Note: the PDK is modified. The flow below ran on IHP SG13G2 with a modified .lib file, in which the cells' delays, pin capacitances and power were randomly rescaled. The results are therefore not those of the original IHP SG13G2. The other PDK files (.lef, .gds, wire RC) are unchanged.

### config.mk
export PLATFORM = ihp-sg13g2
export DESIGN_NAME = shared_tick_timer_arbiter
export DESIGN_NICKNAME = d
export VERILOG_FILES = /design/src/rtl/shared_tick_timer_arbiter.sv
export SDC_FILE = /design/constraint.sdc
export NUM_CORES = 1
export LEC_CHECK = 0
export ABC_AREA = 1
export BUFFER_PORTS_ARGS = -buffer_cell sg13g2_buf_2
export CAP_MARGIN = 20
export CORE_MARGIN = 30
export CORE_UTILIZATION = 47
export CTS_BUF_LIST = sg13g2_buf_16
export DETAILED_ROUTE_END_ITERATION = 16
export LIB_FILES = /design/modified/sg13g2_stdcell_typ_1p20V_25C.lib
export PLACE_DENSITY_LB_ADDON = 0.08
export SYNTH_ARGS = -nofsm -noshare
export SYNTH_HDL_FRONTEND = slang
export SYNTH_SLANG_ARGS = --single-unit
### constraint.sdc
create_clock -name clk -period 3 [get_ports clk]
set_clock_uncertainty 0.05 [all_clocks]
set_input_delay 0.3 -clock clk [delete_from_list [all_inputs] [get_ports clk]]
set_output_delay 0.3 -clock clk [all_outputs]
set_load 0.01 [all_outputs]
### src/rtl/shared_tick_timer_arbiter.sv
`default_nettype none
// ============================================================================
//  Module   : shared_tick_timer_arbiter
//  Purpose  : One CNT_W-bit up-counter shared round-robin among N_REQ
//             requesters. A granted requester's delay runs for len+1 ticks.
//             The winner then receives a one-cycle done pulse.
//  Ports    : clk   - rising-edge clock
//             rst   - asynchronous active-low reset
//             clr   - synchronous abort of the current timing (highest priority)
//             req   - per-requester request level, held until its gnt rises
//             len   - per-requester terminal count, slice i at [i*CNT_W +: CNT_W]
//             gnt   - one-hot grant, high while the winner's delay runs
//             done  - one-cycle completion pulse to the winner
//             busy  - high while a delay is running
//             count - current counter value
//  Revision : 1.0 - initial release
// ============================================================================
module shared_tick_timer_arbiter #(
    parameter int N_REQ = 4,
    parameter int CNT_W = 8
) (
    input  logic                     clk,
    input  logic                     rst,
    input  logic                     clr,
    input  logic [N_REQ-1:0]         req,
    input  logic [N_REQ*CNT_W-1:0]   len,
    output logic [N_REQ-1:0]         gnt,
    output logic [N_REQ-1:0]         done,
    output logic                     busy,
    output logic [CNT_W-1:0]         count
);

    localparam int                 c_IDX_W = $clog2(N_REQ);
    // One extra bit so that last+k (up to 2*N_REQ-1) cannot overflow.
    localparam logic [c_IDX_W:0]   c_N_EXT = (c_IDX_W+1)'(N_REQ);
    localparam logic [N_REQ-1:0]   c_ONE   = {{(N_REQ-1){1'b0}}, 1'b1};

    typedef enum logic [0:0] {
        S_IDLE = 1'b0,
        S_RUN  = 1'b1
    } state_t;

    state_t                 state_q, state_d;
    logic [N_REQ-1:0]       gnt_q, gnt_d;
    logic [N_REQ-1:0]       done_q, done_d;
    logic [CNT_W-1:0]       count_q, count_d;
    logic [CNT_W-1:0]       len_l_q, len_l_d;
    logic [c_IDX_W-1:0]     last_q, last_d;

    logic [CNT_W-1:0]       w_len_arr [N_REQ];
    logic                   w_found;
    logic [c_IDX_W-1:0]     w_win;
    logic [c_IDX_W:0]       w_cand;

    generate
        for (genvar gi = 0; gi < N_REQ; gi++) begin : g_len_slice
            assign w_len_arr[gi] = len[gi*CNT_W +: CNT_W];
        end
    endgenerate

    // Round-robin pick: scan last+1, last+2, ... modulo N_REQ, first set bit wins.
    always_comb begin
        w_found = 1'b0;
        w_win   = '0;
        w_cand  = '0;
        for (int k = 1; k <= N_REQ; k++) begin
            w_cand = {1'b0, last_q} + (c_IDX_W+1)'(k);
            if (w_cand >= c_N_EXT) begin
                w_cand = w_cand - c_N_EXT;
            end
            if (!w_found && req[w_cand[c_IDX_W-1:0]]) begin
                w_found = 1'b1;
                w_win   = w_cand[c_IDX_W-1:0];
            end
        end
    end

    always_comb begin
        state_d = state_q;
        gnt_d   = gnt_q;
        done_d  = '0;
        count_d = count_q;
        len_l_d = len_l_q;
        last_d  = last_q;

        if (clr) begin
            // Abort: no done pulse, pointer untouched.
            state_d = S_IDLE;
            gnt_d   = '0;
            count_d = '0;
        end else begin
            case (state_q)
                S_IDLE: begin
                    if (w_found) begin
                        state_d = S_RUN;
                        gnt_d   = c_ONE << w_win;
                        len_l_d = w_len_arr[w_win];
                        count_d = '0;
                        last_d  = w_win;
                    end
                end
                S_RUN: begin
                    if (count_q != len_l_q) begin
                        count_d = count_q + 1'b1;
                    end else begin
                        // gnt_q is the winner's one-hot, reused as the done mask.
                        done_d  = gnt_q;
                        gnt_d   = '0;
                        count_d = '0;
                        state_d = S_IDLE;
                    end
                end
                default: begin
                    state_d = S_IDLE;
                    gnt_d   = '0;
                    count_d = '0;
                end
            endcase
        end
    end

    always_ff @(posedge clk or negedge rst) begin
        if (!rst) begin
            state_q <= S_IDLE;
            gnt_q   <= '0;
            done_q  <= '0;
            count_q <= '0;
            len_l_q <= '0;
            last_q  <= c_IDX_W'(N_REQ-1);
        end else begin
            state_q <= state_d;
            gnt_q   <= gnt_d;
            done_q  <= done_d;
            count_q <= count_d;
            len_l_q <= len_l_d;
            last_q  <= last_d;
        end
    end

    assign gnt   = gnt_q;
    assign done  = done_q;
    assign count = count_q;
    assign busy  = (state_q == S_RUN);

endmodule
`default_nettype wire

### ihp-sg13g2_excerpts/config.mk
# From ihp-sg13g2/config.mk (excerpt)
# A value set with ?= is a default, which the design's own settings replace.
export DONT_USE_CELLS += \
sg13g2_lgcp_1 \
sg13g2_sighold \
sg13g2_slgcp_1 \
sg13g2_dfrbp_2
export MIN_ROUTING_LAYER    ?= Metal2
export MAX_ROUTING_LAYER    ?= Metal5
### ihp-sg13g2_excerpts/tech.lef
# From ihp-sg13g2/lef/sg13g2_tech.lef (excerpt)
LAYER Metal2
  TYPE ROUTING ;
  DIRECTION VERTICAL ;
  PITCH 0.48 ;
  WIDTH 0.20 ;
END Metal2
LAYER Metal3
  TYPE ROUTING ;
  DIRECTION HORIZONTAL ;
  PITCH 0.42 ;
  WIDTH 0.20 ;
END Metal3
LAYER Metal4
  TYPE ROUTING ;
  DIRECTION VERTICAL ;
  PITCH 0.48 ;
  WIDTH 0.20 ;
END Metal4
LAYER Metal5
  TYPE ROUTING ;
  DIRECTION HORIZONTAL ;
  PITCH 0.42 ;
  WIDTH 0.20 ;
END Metal5
# From ihp-sg13g2/lef/sg13g2_stdcell.lef (excerpt)
SITE CoreSite
  CLASS CORE ;
  SIZE 0.48 BY 3.78 ;
END CoreSite
### ihp-sg13g2_excerpts/setRC.tcl
# From ihp-sg13g2/setRC.tcl (excerpt)
# kohm/um and pF/um, for estimates until the routed wires are extracted.
set_layer_rc -layer Metal2 -resistance 2.53519E-03 -capacitance 1.69121E-04
set_layer_rc -layer Metal3 -resistance 1.54329E-03 -capacitance 1.82832E-04
set_layer_rc -layer Metal4 -resistance 6.31424E-04 -capacitance 1.66454E-04
set_layer_rc -layer Metal5 -resistance 6.84051E-04 -capacitance 8.57431E-05
set_wire_rc -signal -resistance 2.07259E-03 -capacitance 1.73072E-04
set_wire_rc -clock -resistance 2.48603E-03 -capacitance 1.44812E-04
### ihp-sg13g2_excerpts/modified/cells.lib
/* Modified .lib (not the original IHP SG13G2 values) */
/* An excerpt, not the whole library; the values are the modified ones that the flow read. Cells:
   for some kinds of gate, the type with the most total area after synthesis of the first run. Some
   cells of the worst setup path after layout of the first run are included. Delay tables are given
   for some arcs of that path, cut to the rows and columns near its slews and loads. The other
   tables are samples, cut to their first index points. Other cells, attributes and tables are
   omitted. */
/* /design/modified/sg13g2_stdcell_typ_1p20V_25C.lib (modified) */
library (sg13g2_stdcell_typ_1p20V_25C) {
  delay_model : table_lookup;
  capacitive_load_unit (1,pf);
  leakage_power_unit : "1pW";
  time_unit : "1ns";
  voltage_unit : "1V";
  nom_voltage : 1.2;
  power_lut_template (POWER_7x7ds1) {
    variable_1 : input_transition_time;
    variable_2 : total_output_net_capacitance;
  }
  lu_table_template (TIMING_DELAY_7x7ds1) {
    variable_1 : input_net_transition;
    variable_2 : total_output_net_capacitance;
  }
  power_lut_template (passive_POWER_7x1ds1) {
    variable_1 : input_transition_time;
  }
  cell (sg13g2_a21oi_1) {
    area : 9.072;
    cell_leakage_power : 155.689;
    pin (Y) {
      direction : "output";
      function : "!((A1*A2)+B1)";
      max_capacitance : 0.3;
      timing () {
        related_pin : "A1";
        timing_sense : negative_unate;
        timing_type : combinational;
        cell_rise (TIMING_DELAY_7x7ds1) {
          index_1 ("0.0186, 0.0966, 0.174");
          index_2 ("0.001, 0.0234, 0.039");
          values ( \
            "0.045972, 0.175129, 0.263361", \
            "0.0711948, 0.206939, 0.295587", \
            "0.0850019, 0.233683, 0.323459" \
          );
        }
      }
    }
    pin (A1) {
      direction : "input";
      capacitance : 0.00334545;
    }
    pin (A2) {
      direction : "input";
      capacitance : 0.00338493;
    }
    pin (B1) {
      direction : "input";
      capacitance : 0.0031949;
    }
  }
  cell (sg13g2_and2_1) {
    area : 9.072;
    cell_leakage_power : 229.809;
    pin (X) {
      direction : "output";
      function : "(A*B)";
      max_capacitance : 0.3;
      timing () {
        related_pin : "A";
        timing_sense : positive_unate;
        timing_type : combinational;
        cell_rise (TIMING_DELAY_7x7ds1) {
          index_1 ("0.0186, 0.0966");
          index_2 ("0.001, 0.0234");
          values ( \
            "0.0596677, 0.121574", \
            "0.0886385, 0.151421" \
          );
        }
      }
    }
    pin (A) {
      direction : "input";
      capacitance : 0.00205947;
    }
    pin (B) {
      direction : "input";
      capacitance : 0.00205426;
    }
  }
  cell (sg13g2_buf_1) {
    area : 7.2576;
    pin (X) {
      direction : "output";
      function : "A";
      max_capacitance : 0.3;
      timing () {
        related_pin : "A";
        timing_sense : positive_unate;
        timing_type : combinational;
        cell_fall (TIMING_DELAY_7x7ds1) {
          index_1 ("0.0966, 0.174, 0.3294");
          index_2 ("0.001, 0.0234, 0.039");
          values ( \
            "0.0666754, 0.110866, 0.138126", \
            "0.0822284, 0.127502, 0.154847", \
            "0.103526, 0.151779, 0.179051" \
          );
        }
      }
    }
    pin (A) {
      direction : "input";
      capacitance : 0.00242183;
    }
  }
  cell (sg13g2_buf_8) {
    area : 23.5872;
    cell_leakage_power : 1122.16;
    pin (X) {
      direction : "output";
      function : "A";
      max_capacitance : 2.4;
    }
    pin (A) {
      direction : "input";
      capacitance : 0.00916538;
    }
  }
  cell (sg13g2_dfrbpq_1) {
    area : 48.9888;
    cell_leakage_power : 724.933;
    pin (Q) {
      direction : "output";
      function : "IQ";
      max_capacitance : 0.3;
      timing () {
        related_pin : "CLK";
        timing_sense : non_unate;
        timing_type : rising_edge;
        cell_fall (TIMING_DELAY_7x7ds1) {
          index_1 ("0.0186, 0.0966");
          index_2 ("0.0234, 0.039, 0.0648");
          values ( \
            "0.255124, 0.297352, 0.367048", \
            "0.301161, 0.343556, 0.413215" \
          );
        }
      }
    }
    pin (CLK) {
      direction : "input";
      capacitance : 0.00290816;
      internal_power () {
        rise_power (passive_POWER_7x1ds1) {
          index_1 ("0.0186, 0.0966");
          values ( \
            "0.00983165, 0.00948784" \
          );
        }
      }
    }
    pin (D) {
      direction : "input";
      capacitance : 0.0014906;
    }
    pin (RESET_B) {
      direction : "input";
      capacitance : 0.00534099;
    }
    ff (IQ,IQN) {
      clear : "RESET_B'";
      clocked_on : "CLK";
      next_state : "D";
    }
  }
  cell (sg13g2_inv_1) {
    area : 5.4432;
    cell_leakage_power : 65.5233;
    pin (Y) {
      direction : "output";
      function : "!(A)";
      max_capacitance : 0.3;
      timing () {
        related_pin : "A";
        timing_sense : negative_unate;
        timing_type : combinational;
        cell_rise (TIMING_DELAY_7x7ds1) {
          index_1 ("0.0186, 0.0966");
          index_2 ("0.001, 0.0234");
          values ( \
            "0.0292019, 0.120554", \
            "0.0565634, 0.180878" \
          );
        }
      }
    }
    pin (A) {
      direction : "input";
      capacitance : 0.00318287;
    }
  }
  cell (sg13g2_nand2_1) {
    area : 7.2576;
    cell_leakage_power : 96.6823;
    pin (Y) {
      direction : "output";
      function : "!(A*B)";
      max_capacitance : 0.3;
      timing () {
        related_pin : "A";
        timing_sense : negative_unate;
        timing_type : combinational;
        cell_fall (TIMING_DELAY_7x7ds1) {
          index_1 ("0.0186, 0.0966, 0.174");
          index_2 ("0.001, 0.0234");
          values ( \
            "0.0286418, 0.117935", \
            "0.0502846, 0.157319", \
            "0.0624841, 0.191138" \
          );
        }
      }
      internal_power () {
        related_pin : "B";
        rise_power (POWER_7x7ds1) {
          index_1 ("0.0186, 0.0966");
          index_2 ("0.001, 0.0234");
          values ( \
            "0.00163043, 0.00175375", \
            "0.00150292, 0.00163996" \
          );
        }
      }
    }
    pin (A) {
      direction : "input";
      capacitance : 0.0026262;
    }
    pin (B) {
      direction : "input";
      capacitance : 0.00271009;
    }
  }
  cell (sg13g2_nor2_1) {
    area : 7.2576;
    cell_leakage_power : 109.459;
    pin (Y) {
      direction : "output";
      function : "!(A+B)";
      max_capacitance : 0.3;
      internal_power () {
        related_pin : "B";
        rise_power (POWER_7x7ds1) {
          index_1 ("0.0186, 0.0966");
          index_2 ("0.001, 0.0234, 0.039");
          values ( \
            "0.00191086, 0.00226826, 0.00227041", \
            "0.0018395, 0.00205158, 0.00208197" \
          );
        }
      }
    }
    pin (A) {
      direction : "input";
      capacitance : 0.00255417;
    }
    pin (B) {
      direction : "input";
      capacitance : 0.00245201;
    }
  }
  cell (sg13g2_nor2_2) {
    area : 10.8864;
    pin (Y) {
      direction : "output";
      function : "!(A+B)";
      max_capacitance : 0.3;
      timing () {
        related_pin : "B";
        timing_sense : negative_unate;
        timing_type : combinational;
        cell_fall (TIMING_DELAY_7x7ds1) {
          index_1 ("0.0966, 0.174, 0.3294");
          index_2 ("0.001, 0.0234, 0.039");
          values ( \
            "0.0374743, 0.0844383, 0.106157", \
            "0.0471243, 0.109478, 0.137259", \
            "0.0587607, 0.145843, 0.182889" \
          );
        }
      }
    }
    pin (A) {
      direction : "input";
      capacitance : 0.00487479;
    }
    pin (B) {
      direction : "input";
      capacitance : 0.00470763;
    }
  }
  cell (sg13g2_nor2b_1) {
    area : 9.072;
    pin (Y) {
      direction : "output";
      function : "!(A+!B_N)";
      max_capacitance : 0.3;
      timing () {
        related_pin : "B_N";
        timing_sense : positive_unate;
        timing_type : combinational;
        cell_rise (TIMING_DELAY_7x7ds1) {
          index_1 ("0.0186, 0.0966");
          index_2 ("0.001, 0.0234, 0.039");
          values ( \
            "0.0697339, 0.197103, 0.284204", \
            "0.102266, 0.229875, 0.317244" \
          );
        }
      }
    }
    pin (A) {
      direction : "input";
      capacitance : 0.00245572;
    }
    pin (B_N) {
      direction : "input";
      capacitance : 0.00190338;
    }
  }
  cell (sg13g2_nor2b_2) {
    area : 12.7008;
    pin (Y) {
      direction : "output";
      function : "!(A+!B_N)";
      max_capacitance : 0.6;
      timing () {
        related_pin : "B_N";
        timing_sense : positive_unate;
        timing_type : combinational;
        cell_fall (TIMING_DELAY_7x7ds1) {
          index_1 ("0.0186, 0.0966");
          index_2 ("0.001, 0.0468, 0.078");
          values ( \
            "0.0679481, 0.125884, 0.160929", \
            "0.103635, 0.162588, 0.1977" \
          );
        }
      }
    }
    pin (A) {
      direction : "input";
      capacitance : 0.00476419;
    }
    pin (B_N) {
      direction : "input";
      capacitance : 0.00225159;
    }
  }
  cell (sg13g2_o21ai_1) {
    area : 9.072;
    cell_leakage_power : 141.837;
    pin (Y) {
      direction : "output";
      function : "!((A1+A2)*B1)";
      max_capacitance : 0.3;
      timing () {
        related_pin : "A1";
        timing_sense : negative_unate;
        timing_type : combinational;
        cell_rise (TIMING_DELAY_7x7ds1) {
          index_1 ("0.0186, 0.0966");
          index_2 ("0.001, 0.0234, 0.039");
          values ( \
            "0.0775361, 0.259407, 0.383941", \
            "0.110604, 0.296997, 0.42186" \
          );
        }
      }
    }
    pin (A1) {
      direction : "input";
      capacitance : 0.00273096;
    }
    pin (A2) {
      direction : "input";
      capacitance : 0.00270589;
    }
    pin (B1) {
      direction : "input";
      capacitance : 0.0025998;
    }
  }
  cell (sg13g2_xnor2_1) {
    area : 14.5152;
    cell_leakage_power : 249.302;
    pin (Y) {
      direction : "output";
      function : "!(A^B)";
      max_capacitance : 0.3;
      timing () {
        related_pin : "A";
        timing_sense : non_unate;
        timing_type : combinational;
        cell_rise (TIMING_DELAY_7x7ds1) {
          index_1 ("0.0186, 0.0966, 0.174");
          index_2 ("0.001, 0.0234, 0.039");
          values ( \
            "0.0761545, 0.260981, 0.386886", \
            "0.114713, 0.306016, 0.432431", \
            "0.138666, 0.344914, 0.47242" \
          );
        }
      }
    }
    pin (A) {
      direction : "input";
      capacitance : 0.00612775;
    }
    pin (B) {
      direction : "input";
      capacitance : 0.00554626;
    }
  }
}
(results with the modified .lib)
=== Word-level counts from Yosys, hierarchy flattened ===
Index checks and enable logic that the tools add are counted.
Widths: inputs -> output; s select.

* $add $sub $neg: 9
* $lt $le $gt $ge: 9
* Equality and inequality tests: 3
* Shift-type cells: 1
* Multiplexer cells: 38
* Bitwise operators: 3
* Reduce and logical (&&, ||, !) cells: 8

{| class="wikitable"
|+ Operator list
! cell !! number
|-
| $mux 8 || 5
|-
| $mux 4 || 6
|-
| $bmux 8 s2 || 1
|-
| $mux 2 || 8
|-
| $pmux 8 s2 || 1
|-
| $ge 3x3->1 const B || 5
|-
| $lt 2x3->1 const B || 4
|-
| $mux 1 || 11
|-
| $add 8x1->8 const B || 1
|-
| $bmux 1 s2 || 4
|-
| $ne 8x8->1 || 1
|-
| $pmux 4 s2 || 1
|-
| $sub 2x1->2 const B || 4
|-
| $add 2x2->3 const B || 2
|-
| $ne 3x3->1 const B || 2
|-
| $shl 1x2->4 const A || 1
|-
| $add 2x1->3 const B || 1
|-
| $add 2x3->3 const B || 1
|-
| $logic_and 1x1->1 || 3
|-
| $logic_not 1->1 || 3
|-
| $not 2->3 || 1
|-
| $reduce_and 3->1 || 1
|-
| $not 1->1 || 2
|-
| $pmux 1 s2 || 1
|-
| $reduce_and 2->1 || 1
|}

* Register bits after elaboration: 27
* Input port bits: 39
* Output and inout port bits: 17

=== Logic depth before layout (Yosys ltp) ===
Gate-level depths: netlist of the first run.

* Word-level depth: 19
* Mapped depth: 15
* Gate-level depth less buffers: 14

=== Worst setup path before layout of the first run ===
Ideal clock, no wire load.

* Path type: register to register
* Start point: register last_q[0]
* End point: register len_l_q[3]
* Library setup time: 144 ps
* Arrival time: 1085 ps
* Path slack: 1721 ps
* Stages on the path, launching flop included: 16
* Path through: dfrbpq_1 inv_4 nand2_1 nand2_2 nand2_2 nand2_2 inv_1 nand2_1 nand2_1 nand2_2 buf_8 buf_8 nand3_1 nand3_1 nor2b_1 nor2b_2

* Cells in the longest elaborated chain, start to end: 19
* Elaborated cells between the ends (all ways): 43
* Those cells by class: add/sub: 8; order compare: 4; mux: 23; bitwise: 1; reduce/logical: 7

{| class="wikitable"
|+ Ends and longest elaborated chain
! item !! RTL line !! RTL
|-
| start: declaration || 48 || <nowiki>logic [c_IDX_W-1:0] last_q, last_d;</nowiki>
|-
| start signal: assignment || 129 || <nowiki>last_q <= c_IDX_W'(N_REQ-1);</nowiki>
|-
| start signal: assignment || 136 || <nowiki>last_q <= last_d;</nowiki>
|-
| $add 2x1->3 || 67 || <nowiki>w_cand = {1'b0, last_q} + (c_IDX_W+1)'(k);</nowiki>
|-
| $ge 3x3->1 / $sub 2x1->2 (equally long branches) || 68, 69 ||
|-
| $mux 2 || 68 || <nowiki>if (w_cand >= c_N_EXT) begin</nowiki>
|-
| $bmux 1 s2 || 71 || <nowiki>if (!w_found && req[w_cand[c_IDX_W-1:0]]) begin</nowiki>
|-
| $mux 1 (implied by the code) || 71 ||
|-
| $mux 1 || 71 ||
|-
| $logic_not 1->1 || 71 ||
|-
| $logic_and 1x1->1 || 71 ||
|-
| [... 2 more ...] || - ||
|-
| $logic_and 1x1->1 || 71 ||
|-
| $mux 1 || 71 ||
|-
| $logic_not 1->1 || 71 ||
|-
| $logic_and 1x1->1 || 71 ||
|-
| $mux 2 || 71 ||
|-
| $not 2->3 (implied by the code) || 97 || <nowiki>len_l_d = w_len_arr[w_win];</nowiki>
|-
| $bmux 8 s2 || 97 ||
|-
| $mux 8 (implied by the code) (2 in a row) || 97 ||
|-
| end signal: assignment || 135 || <nowiki>len_l_q <= len_l_d;</nowiki>
|-
| end: declaration || 47 || <nowiki>logic [CNT_W-1:0] len_l_q, len_l_d;</nowiki>
|}

Several ways; a longest one is shown, not always the timed one. The select of a mux whose other input is x is not followed.
A chain may end at the register's enable or synchronous reset.

=== Final worst setup path of the first run ===
* Start point: register last_q[0]
* End point: register len_l_q[6]

The elaborated chain is that of the path after synthesis.

=== Cells and area after synthesis of the first run, for the excerpt's cell types ===
{| class="wikitable"
|+ Cells by type
! library cell !! number !! area of all instances (sq um)
|-
| dfrbpq_1 || 27 || 1322.7
|-
| nand2_1 || 40 || 290.3
|-
| nor2_1 || 26 || 188.7
|-
| inv_1 || 24 || 130.6
|-
| nor2b_2 || 10 || 127.0
|-
| buf_8 || 5 || 117.9
|-
| nor2b_1 || 10 || 90.7
|-
| nor2_2 || 6 || 65.3
|-
| xnor2_1 || 4 || 58.1
|-
| o21ai_1 || 6 || 54.4
|-
| a21oi_1 || 4 || 36.3
|-
| and2_1 || 2 || 18.1
|-
| other types (15) || 88 || 916.3
|-
| total || 252 || 3416.5
|}

=== Worst setup path after layout of the first run, arc by arc ===
With extracted wires. A load is pins plus wire; the timer also models wire resistance, so a delay can differ from the table's value at that load.

* Path type: register to register
* Launch clock arrival: 0.1029 ns

{| class="wikitable"
|+ Arcs
! library cell !! arc !! edges !! input wire delay (ns) !! input transition (ns) !! fanout !! load capacitance (pF) !! cell delay (ns) !! output arrival (ns)
|-
| dfrbpq_1 || CLK -> Q || rise -> fall || 0.0000 || 0.0166 || 7 || 0.0366 || 0.2892 || 0.3921
|-
| buf_1 || A -> X || fall -> fall || 0.0006 || 0.1430 || 8 || 0.0309 || 0.1337 || 0.5264
|-
| nand2_1 || A -> Y || fall -> rise || 0.0003 || 0.0798 || 2 || 0.0102 || 0.0689 || 0.5956
|-
| nor2b_1 || B_N -> Y || rise -> rise || 0.0000 || 0.0570 || 1 || 0.0041 || 0.1034 || 0.6990
|-
| nand2_1 || A -> Y || rise -> fall || 0.0000 || 0.0529 || 3 || 0.0135 || 0.0924 || 0.7915
|-
| nand3_1 || B -> Y || fall -> rise || 0.0002 || 0.0859 || 2 || 0.0070 || 0.0702 || 0.8619
|-
| nand3_1 || A -> Y || rise -> fall || 0.0001 || 0.0529 || 8 || 0.0350 || 0.2521 || 1.1141
|-
| buf_1 || A -> X || fall -> fall || 0.0006 || 0.2864 || 8 || 0.0315 || 0.1590 || 1.2736
|-
| nor3_1 || B -> Y || fall -> rise || 0.0002 || 0.0822 || 1 || 0.0060 || 0.1324 || 1.4063
|-
| nor2_2 || B -> Y || rise -> fall || 0.0001 || 0.1136 || 1 || 0.0026 || 0.0431 || 1.4494
|-
| nor2b_2 || B_N -> Y || fall -> fall || 0.0000 || 0.0332 || 1 || 0.0060 || 0.0810 || 1.5304
|-
| nor2b_2 || A -> Y || fall -> rise || 0.0001 || 0.0264 || 1 || 0.0020 || 0.0347 || 1.5651
|}

* Arrival time: 1.5651 ns
* Data required time: 2.9121 ns
* Path slack: 1.3469 ns

(results with the modified .lib)
==> results of run 1 <==
-- metal layers --
| metal | vias up | track usage |
|---|---|---|
| Metal4 | 2 | 0.000842 |
| Metal1 | 954 | - |
| Metal2 | 705 | 0.111 |
| Metal5 | - | 0 |
| Metal3 | 19 | 0.0732 |
-- cells by family after synthesis --
| logic type | Yosys count | share of synthesized area |
|---|---|---|
| and+or+nand+nor | 171 | 0.448 |
| AOI/OAI and AO/OA | 10 | 0.0266 |
| DFF | 27 | 0.387 |
| xor gates and xnor gates | 8 | 0.0340 |
| buffers and inverters | 36 | 0.105 |
-- layout make-up --
| class | count | area share |
|---|---|---|
| clock inverters | 1 | 0.00134 |
| flip-flops and latches | 27 | 0.326 |
| clock buffers | 5 | 0.0558 |
| inverters | 28 | 0.0420 |
| repair buffers | 69 | 0.148 |
| multi-input cells | 189 | 0.427 |
-- sequential cells by signal (all words and copies together) (netlist names) --
register / count
last_q: 2
done: 4
gnt: 4
count: 8
len_l_q: 8
busy: 1
-- per-stage QoR --
step,total power [mW],instance area [um^2]
finish,1.50,4060
global route,1.62,4060
CTS,1.51,4060
detailed placement,1.25,3830
global placement,1.25,3830
floorplan,1.18,3420
-- power by group through the flow --
stage | Combinational [mW] | Clock [mW] | Sequential (mW)
floorplan | 0.581 | 0 | 0.600
global placement | 0.649 | 0 | 0.602
detailed placement | 0.652 | 0 | 0.603
CTS | 0.655 | 0.256 | 0.602
global route | 0.743 | 0.267 | 0.610
finish | 0.649 | 0.253 | 0.600
-- worst min path at each step --
stage,startpoint,to,slack (ns),depth (start not counted)
floorplan,gnt[0],done[0],0.32,2
global placement,gnt[2],done[2],0.31,2
detailed placement,gnt[2],done[2],0.31,2
CTS,gnt[2],done[2],0.32,2
global route,count[5],count[5],0.36,2
finish,gnt[2],done[2],0.31,2
-- synthesized netlist by cell type (5+ instances only) --
cell,instances,area (um^2)
nand3_1,32,290
nor2b_1,10,90.7
inv_1,24,131
dfrbpq_1,27,1320
nor2b_2,10,127
nand2_2,11,120
o21ai_1,6,54.4
buf_8,5,118
nand2b_1,9,81.6
nand2_1,40,290
nor2_2,6,65.3
nor3_1,18,163
nor2_1,26,189
-- worst max-delay path: stages, from the launching register on --
cell and delay, ns:
dfrbpq_1 0.29, buf_1 0.13, nand2_1 0.07, nor2b_1 0.10, nand2_1 0.09, nand3_1 0.07
nand3_1 0.25, buf_1 0.16, nor3_1 0.13, nor2_2 0.04, nor2b_2 0.08, nor2b_2 0.03
==> results by group, run 1 <==
Run status
  • Status: finished clean

CTS
  • Max H-tree Level: 2
  • CTS Sinks: 27
  • CTS Buffer Depth: 2
  • Hold-fix buffers, CTS: 0
  • Post-CTS setup buffers: 0
  • Post-cts sizing count: 0
  • Num CTS Buffers: 5
  • Worst-Skew Late Latency: 0.10 ns
  • CTS tree: done
  • Worst-path clk slew: 0.02 ns
  • Clock Tree Root: buf_16

STA
  • Final period util: 0.551
  • Hold WS: 0.311 ns
  • Final worst path period need: 1.65 ns
  • Final setup margin: 1.35 ns
  • Slew Viols, Final: 0
  • Final setup fails: 0
  • Unrepaired setup endpoints after global routing: no
  • Pins over their fanout limit: 0
  • Setup_tns: 0 ns
  • Max-slew headroom: 0.886
  • Endpoints failing hold: 0
  • Max Fclk: 605 MHz
  • Worst-Margin Slew: 0.286 ns

Synthesis
  • Synthesis-stage register bit count: 27
  • Unique cell type count in the Yosys netlist: 27
  • Syn Std Cell Area: 3420 um^2
  • Number of synthesis warnings: 1
  • Synth Flop Type: dfrbpq_1
  • Synth Net Count: 291
  • Mean Syn Cell Area: 13.6 um^2
  • Seq/Total Area, Yosys: 0.387
  • Post-Syn Instances: 252

Global route
  • Total gr overflow: 0
  • Overall global routing resource usage: 0.0452
  • Vias in the first global route: 1741
  • Antenna violations before repair: 0
  • Pin count of the biggest net entering global routing: 9
  • First-pass GRT wire length: 10.9 mm

Placement
  • Hpwl dp: 6.04 mm
  • Setup WS pre-CTS: 1.34 ns
  • RePlAce Congestion: 0.528
  • I/O Buffers: 55
  • Cell Count Post-Placement: 313

Final layout
  • FF/Latch Area: 1320 um^2
  • Commonest non-fill, non-tap cells in the layout: buf_2, nand2_1, nand3_1
  • Number of diodes: 0
  • Filler cells: 438
  • Commonest non-fill, non-tap cell in the layout: buf_2
  • Finished Layout Cells: 319
  • Share of layout cells above drive strength 1: 0.295
  • Area of the multi-input gates: 1740 um^2
  • Final core utilization: 0.575
  • Layout Nets: 359
  • Layout overhead on the synthesized area: 18.9%

Critical path
  • CP Launch Point: last_q[0]
  • Reg-to-Reg End: len_l_q[6]
  • Worst r2r src: last_q[0]
  • FF-to-FF setup slack: 1.35 ns
  • Worst EP required: 2.91 ns
  • Crit end category: flop
  • Critical-path maximum fanout: 8
  • CP Launch Type: flop
  • Crit path DAT: 1.57 ns
  • Crit path kind: reg2reg
  • Worst Setup EP: len_l_q[6]
  • Worst reg-to-reg path cell count: 11

Power
  • Maximum VDD drop: 0.00240 V
  • Leakage: 311 nW
  • Combinational Power Share: 0.432
  • Internal: 0.951 mW
  • Clk network pwr share: 0.168
  • Pwr/cell area: 370 nW/um^2
  • Sw Share: 0.367
  • Seq pwr share: 0.399
  • Net Sw Power: 0.551 mW

Floorplan
  • Die Y: 145 um
  • Tap cells: 0
  • Std-Cell Rows: 22
  • DIE AREA: 21100 um^2
  • Die width: 145 um
  • Core Region: 7070 um^2
  • Initial core utilization: 0.484
  • Ports: 56

Routing
  • WL/cell: 22.3 um
  • Residual DRC: 0
  • Metal4 wire length: 57 um
  • Wl on Metal2: 3.81 mm
  • Initial drt markers: 71
  • Vias post-DR: 1680
  • DR vias/cell: 5.27
  • WL Metal3: 3.24 mm
  • Top Layer Used: Metal5
  • Drt first pass iters: 4
  • Final WL: 7.11 mm
  • ANT nets after route: 0

Hold path
  • Type of the tightest min-delay check: reg2reg

Job
  • Max-Cap Viols: 0
(Power assumes the default switching activity.)
==> run 2: changes to the inputs <==
clock period = 1.5 ns   (was 3 ns; I/O delays follow)
(results with the modified .lib)
==> run 2 against run 1 <==
Net effect:
- fmax is 18% higher
- critical endpoint is now len_l_q[2]
- count of clock-buffer cells in the layout unchanged
- non-clock buffer count grew 14
- register-to-register slack worse by 1.2 ns
- sequential share of layout area is 1.2 points lower
- largest power group unchanged
- core utilization is 2.2 points higher
==> results by group, run 2 (synthesis gave the netlist of run 1 again) <==
Global route
  • Total gr overflow: 0
  • Vias in the first global route: 1764
  • Pin count of the biggest net entering global routing: 9
  • Overall global routing resource usage: 0.0455
  • Antenna violations before repair: 0
  • First-pass GRT wire length: 11.0 mm

Critical path
  • CP Launch Point: last_q[0]
  • FF-to-FF setup slack: 0.10 ns
  • CP most frequent cell: nand2_1
  • Worst EP required: 1.41 ns
  • Crit end category: flop
  • Critical-path top delay cell: dfrbpq_2
  • Reg-to-Reg End: len_l_q[2]
  • CP max stage delay: 0.26 ns
  • Crit path DAT: 1.31 ns
  • Worst Setup EP: len_l_q[2]
  • Worst r2r src: last_q[0]
  • Critical-path maximum fanout: 8
  • Worst reg-to-reg path cell count: 14
  • CP Cell Sequence: buf_1, nand2_1, nor2b_1, nand2_1, nand3_1, nand2_1, nand2_1, nand2_2, buf_2, buf_1, nand3_1, nand3_1, nor2b_1, nor2b_2
  • Crit path kind: reg2reg
  • CP Launch Type: flop

Run status
  • Status: finished clean

Placement
  • I/O Buffers: 55
  • RePlAce Congestion: 0.529
  • Hpwl dp: 5.96 mm
  • Setup WS pre-CTS: 0.0364 ns

CTS
  • Worst-path clk slew: 0.02 ns
  • Clock Tree Root: buf_16
  • Worst-Skew Late Latency: 0.10 ns
  • Max H-tree Level: 2
  • CTS Sinks: 27
  • Num CTS Buffers: 5
  • CTS Buffer Depth: 2
  • Hold-fix buffers, CTS: 0
  • CTS tree: done

Floorplan
  • Die width: 145 um
  • Ports: 56
  • Initial core utilization: 0.484
  • Std-Cell Rows: 22
  • Die Y: 145 um
  • Core Region: 7070 um^2
  • DIE AREA: 21100 um^2
  • Tap cells: 0

STA
  • Max-slew headroom: 0.936
  • Worst-Margin Slew: 0.160 ns
  • Hold WS: 0.206 ns
  • Final period util: 0.932
  • Endpoints failing hold: 0
  • Max Fclk: 716 MHz
  • Final setup fails: 0
  • Pins over their fanout limit: 0
  • Final worst path period need: 1.40 ns
  • Final setup margin: 0.102 ns
  • Slew Viols, Final: 0

Routing
  • Initial drt markers: 97
  • WL/cell: 21.5 um
  • Residual DRC: 0
  • ANT nets after route: 0
  • DR vias/cell: 5.18
  • Vias post-DR: 1724
  • Final WL: 7.18 mm
  • Drt first pass iters: 4

Power
  • Leakage: 308 nW
  • Pwr/cell area: 751 nW/um^2
  • Power Total: 3.17 mW
  • Maximum VDD drop: 0.00755 V

Final layout
  • Area of the multi-input gates: 1760 um^2
  • Commonest non-fill, non-tap cells in the layout: buf_2, nand2_1, nand3_1
  • Filler cells: 397
  • Layout Nets: 373
  • Share of layout cells above drive strength 1: 0.324
  • Final core utilization: 0.597
  • FF/Latch Area: 1320 um^2
  • Commonest non-fill, non-tap cell in the layout: buf_2
  • Layout overhead on the synthesized area: 23.5%
  • Number of diodes: 0

Hold path
  • Type of the tightest min-delay check: in2async

Job
  • Max-Cap Viols: 0
run 2: critical path: cells and delay by family, from the launching register on:
kind	cells	cell delay, ns
simple gates	11	0.73
buf+inv	3	0.23
flops	1	0.26
run 2: final cells by class:
| type | instances | share of cell area |
|---|---|---|
| multi-input combinational | 189 | 0.417 |
| sequential | 27 | 0.314 |
| timing repair buffer | 83 | 0.173 |
| clock buffer | 5 | 0.0537 |
| inverter | 28 | 0.0404 |
| clock inverter | 1 | 0.00129 |
run 2: worst min-delay path by stage:
stage	endpoint	slack (ns)
floorplan	busy	0.22
global placement	done[2]	0.31
detailed placement	done[2]	0.30
CTS	count[7]	0.20
global route	count[6]	0.21
finish	len_l_q[6]	0.21
run 2: layer usage:
layer	vias up	routed length [um]	GRT usage	part of all wire
Metal2	714	3810	0.107	0.53
Metal1	985	-	-	-
Metal5	-	0	0	0
Metal3	25	3280	0.0778	0.46
Metal4	0	93	0	0.013
run 2: power by group:
part / switching [mW] / internal [mW]
clock network: 0.196 / 0.307
logic: 0.884 / 0.592
registers: 0.0834 / 1.11
total: 1.16 / 2.01
run 2: per-stage QoR:
step | TNS (ns) | area, um^2 | std cells
final | 0 | 4220 | 333
after global routing | -0.207 | 4220 | 333
after CTS | 0 | 4160 | 329
after detailed placement | 0 | 3920 | 323
after global placement | 0 | 3920 | 323
after floorplan | 0 | 3420 | 252
run 2: timing repair:
item | CTS | global route
setup buffers | 0 | 5
resized for setup | 0 | 10
endpoints found under the setup margin | 0 | 16
==> run 3: changes to the inputs <==
PLACE_DENSITY = 0.75   (was not set)
PLACE_DENSITY_LB_ADDON = not set   (was 0.08)
(results with the modified .lib)
==> run 3 against run 2 <==
Net effect:
- final cell count grew 0.30%
- power is 0.12% lower
- via count increased by 2.7%
- register-to-register slack worse by 0.03 ns
- highest routed layer unchanged
==> results by group, run 3 (synthesis gave the netlist of run 1 again) <==
Run status
  • Status: finished clean

Final layout
  • Layout Nets: 374
  • Layout overhead on the synthesized area: 23.6%
  • Number of diodes: 0
  • Post-Layout Inst Area: 4220 um^2
  • Filler cells: 410
  • Commonest non-fill, non-tap cell in the layout: buf_2
  • Share of layout cells above drive strength 1: 0.329
  • Commonest non-fill, non-tap cells in the layout: buf_2, nand2_1, nand3_1

STA
  • Slew Viols, Final: 0
  • Final setup margin: 0.0738 ns
  • Final worst path period need: 1.43 ns
  • Final setup fails: 0
  • Endpoints failing hold: 0
  • Worst-Margin Slew: 0.184 ns
  • Setup_tns: 0 ns
  • Max-slew headroom: 0.927
  • Pins over their fanout limit: 0
  • Final period util: 0.951
  • Max Fclk: 701 MHz

Floorplan
  • Core Region: 7070 um^2
  • DIE AREA: 21100 um^2
  • Die Y: 145 um
  • Ports: 56
  • Die width: 145 um
  • Tap cells: 0
  • Initial core utilization: 0.484
  • Std-Cell Rows: 22

Critical path
  • Crit path DAT: 1.34 ns
  • CP most frequent cell: nand2_2
  • CP max stage delay: 0.28 ns
  • Critical-path maximum fanout: 7
  • Crit path kind: reg2reg
  • Worst EP required: 1.41 ns
  • CP Cell Sequence: inv_4, buf_1, nand2_2, nand2_2, nand2_2, nand2_2, inv_1, nand2_1, nand2_1, nand2_2, buf_2, nor2_2, nand2_1, nand3_1, nor2b_1, nor2b_2
  • Crit end category: flop
  • CP Launch Type: flop
  • Critical-path top delay cell: dfrbpq_2

CTS
  • Max H-tree Level: 2
  • Worst-path clk slew: 0.02 ns
  • Clock Tree Root: buf_16
  • Worst-Skew Late Latency: 0.10 ns
  • CTS Buffer Depth: 2
  • Num CTS Buffers: 5
  • CTS tree: done
  • CTS Sinks: 27

Routing
  • Residual DRC: 0
  • DR vias/cell: 5.30
  • Drt first pass iters: 4
  • Vias post-DR: 1770
  • WL/cell: 22.2 um
  • ANT nets after route: 0
  • Initial drt markers: 92
  • Final WL: 7.41 mm

Global route
  • Metal4 Track Usage GR: 0
  • Most Crowded Layer GR: Metal2
  • Pin count of the biggest net entering global routing: 9
  • GR Util Metal2: 0.105
  • Overall global routing resource usage: 0.0448
  • Total gr overflow: 0
  • First-pass GRT wire length: 10.8 mm
  • Vias in the first global route: 1687
  • GR Util Metal3: 0.0773
  • Antenna violations before repair: 0

Placement
  • RePlAce Congestion: 0.531
  • Hpwl dp: 6.05 mm
  • Setup WS pre-CTS: 0.00384 ns
  • Placed cell areas: 3890 um^2
  • I/O Buffers: 55

Hold path
  • Type of the tightest min-delay check: in2async

Power
  • Pwr/cell area: 750 nW/um^2
  • Leakage: 303 nW
  • Maximum VDD drop: 0.0107 V

Job
  • Max-Cap Viols: 0
==> run 3: cell types whose count changed in the layout (fill, tap and decap cells not counted), sizes merged <==
| cell | before | now |
|---|---|---|
| buf | 88 | 89 |
==> run 3: report_power, final <==
part / internal [mW] / switching [mW]
clock network: 0.307 / 0.202
logic: 0.576 / 0.874
registers: 1.11 / 0.0968
==> run 3: path summary, 6_finish.rpt <==
path / from / to / slack [ns] / cells past startpoint
hold reg to reg: gnt[3] / done[3] / 0.31 / 2
min in group clk: clr / busy / 0.23 / 4
setup / recovery: last_q[0] / len_l_q[2] / 0.07 / 16
hold / removal: rst / len_l_q[6] / 0.21 / 1
max in group asynchronous: rst / count[6] / 0.84 / 3
setup reg to reg: last_q[0] / len_l_q[2] / 0.07 / 16
==> run 3: worst max-delay path: cells and delay by family, from the launching register on <==
| kind | cells | cell delay, ns |
|---|---|---|
| AND/OR/NAND/NOR | 12 | 0.67 |
| flip-flops | 1 | 0.28 |
| buffers and inverters | 4 | 0.28 |
==> run 3: area by class of cell <==
cell class / count / area [um^2] / area share
Clock inverter: 1 / 5.44 / 0.00129
Timing Repair Buffer: 84 / 740 / 0.175
Clock buffer: 5 / 227 / 0.0537
Sequential cell: 27 / 1330 / 0.314
Multi-Input combinational cell: 189 / 1750 / 0.415
Inverter: 28 / 171 / 0.0404
==> run 3: timing repair <==
item	in CTS	in global routing
gates resized for setup	0	14
hold buffers	0	0
setup buffers	2	6
pin swaps	0	6
endpoints found under the setup margin	2	18
==> run 3: stage by stage <==
step,std cells,util,hold WS [ns],power (mW)
after floorplan,252,-,0.218,2.36
after global placement,320,0.550,0.306,2.50
after detailed placement,320,0.550,0.313,2.54
after CTS,328,0.585,0.206,3.08
after global routing,334,0.598,0.212,3.40
final,334,0.598,0.214,3.17
==> run 3: metal layers <==
layer,wire (um),part of all wire
Metal5,0,0
Metal3,3340,0.45
Metal2,3920,0.53
Metal4,150,0.020
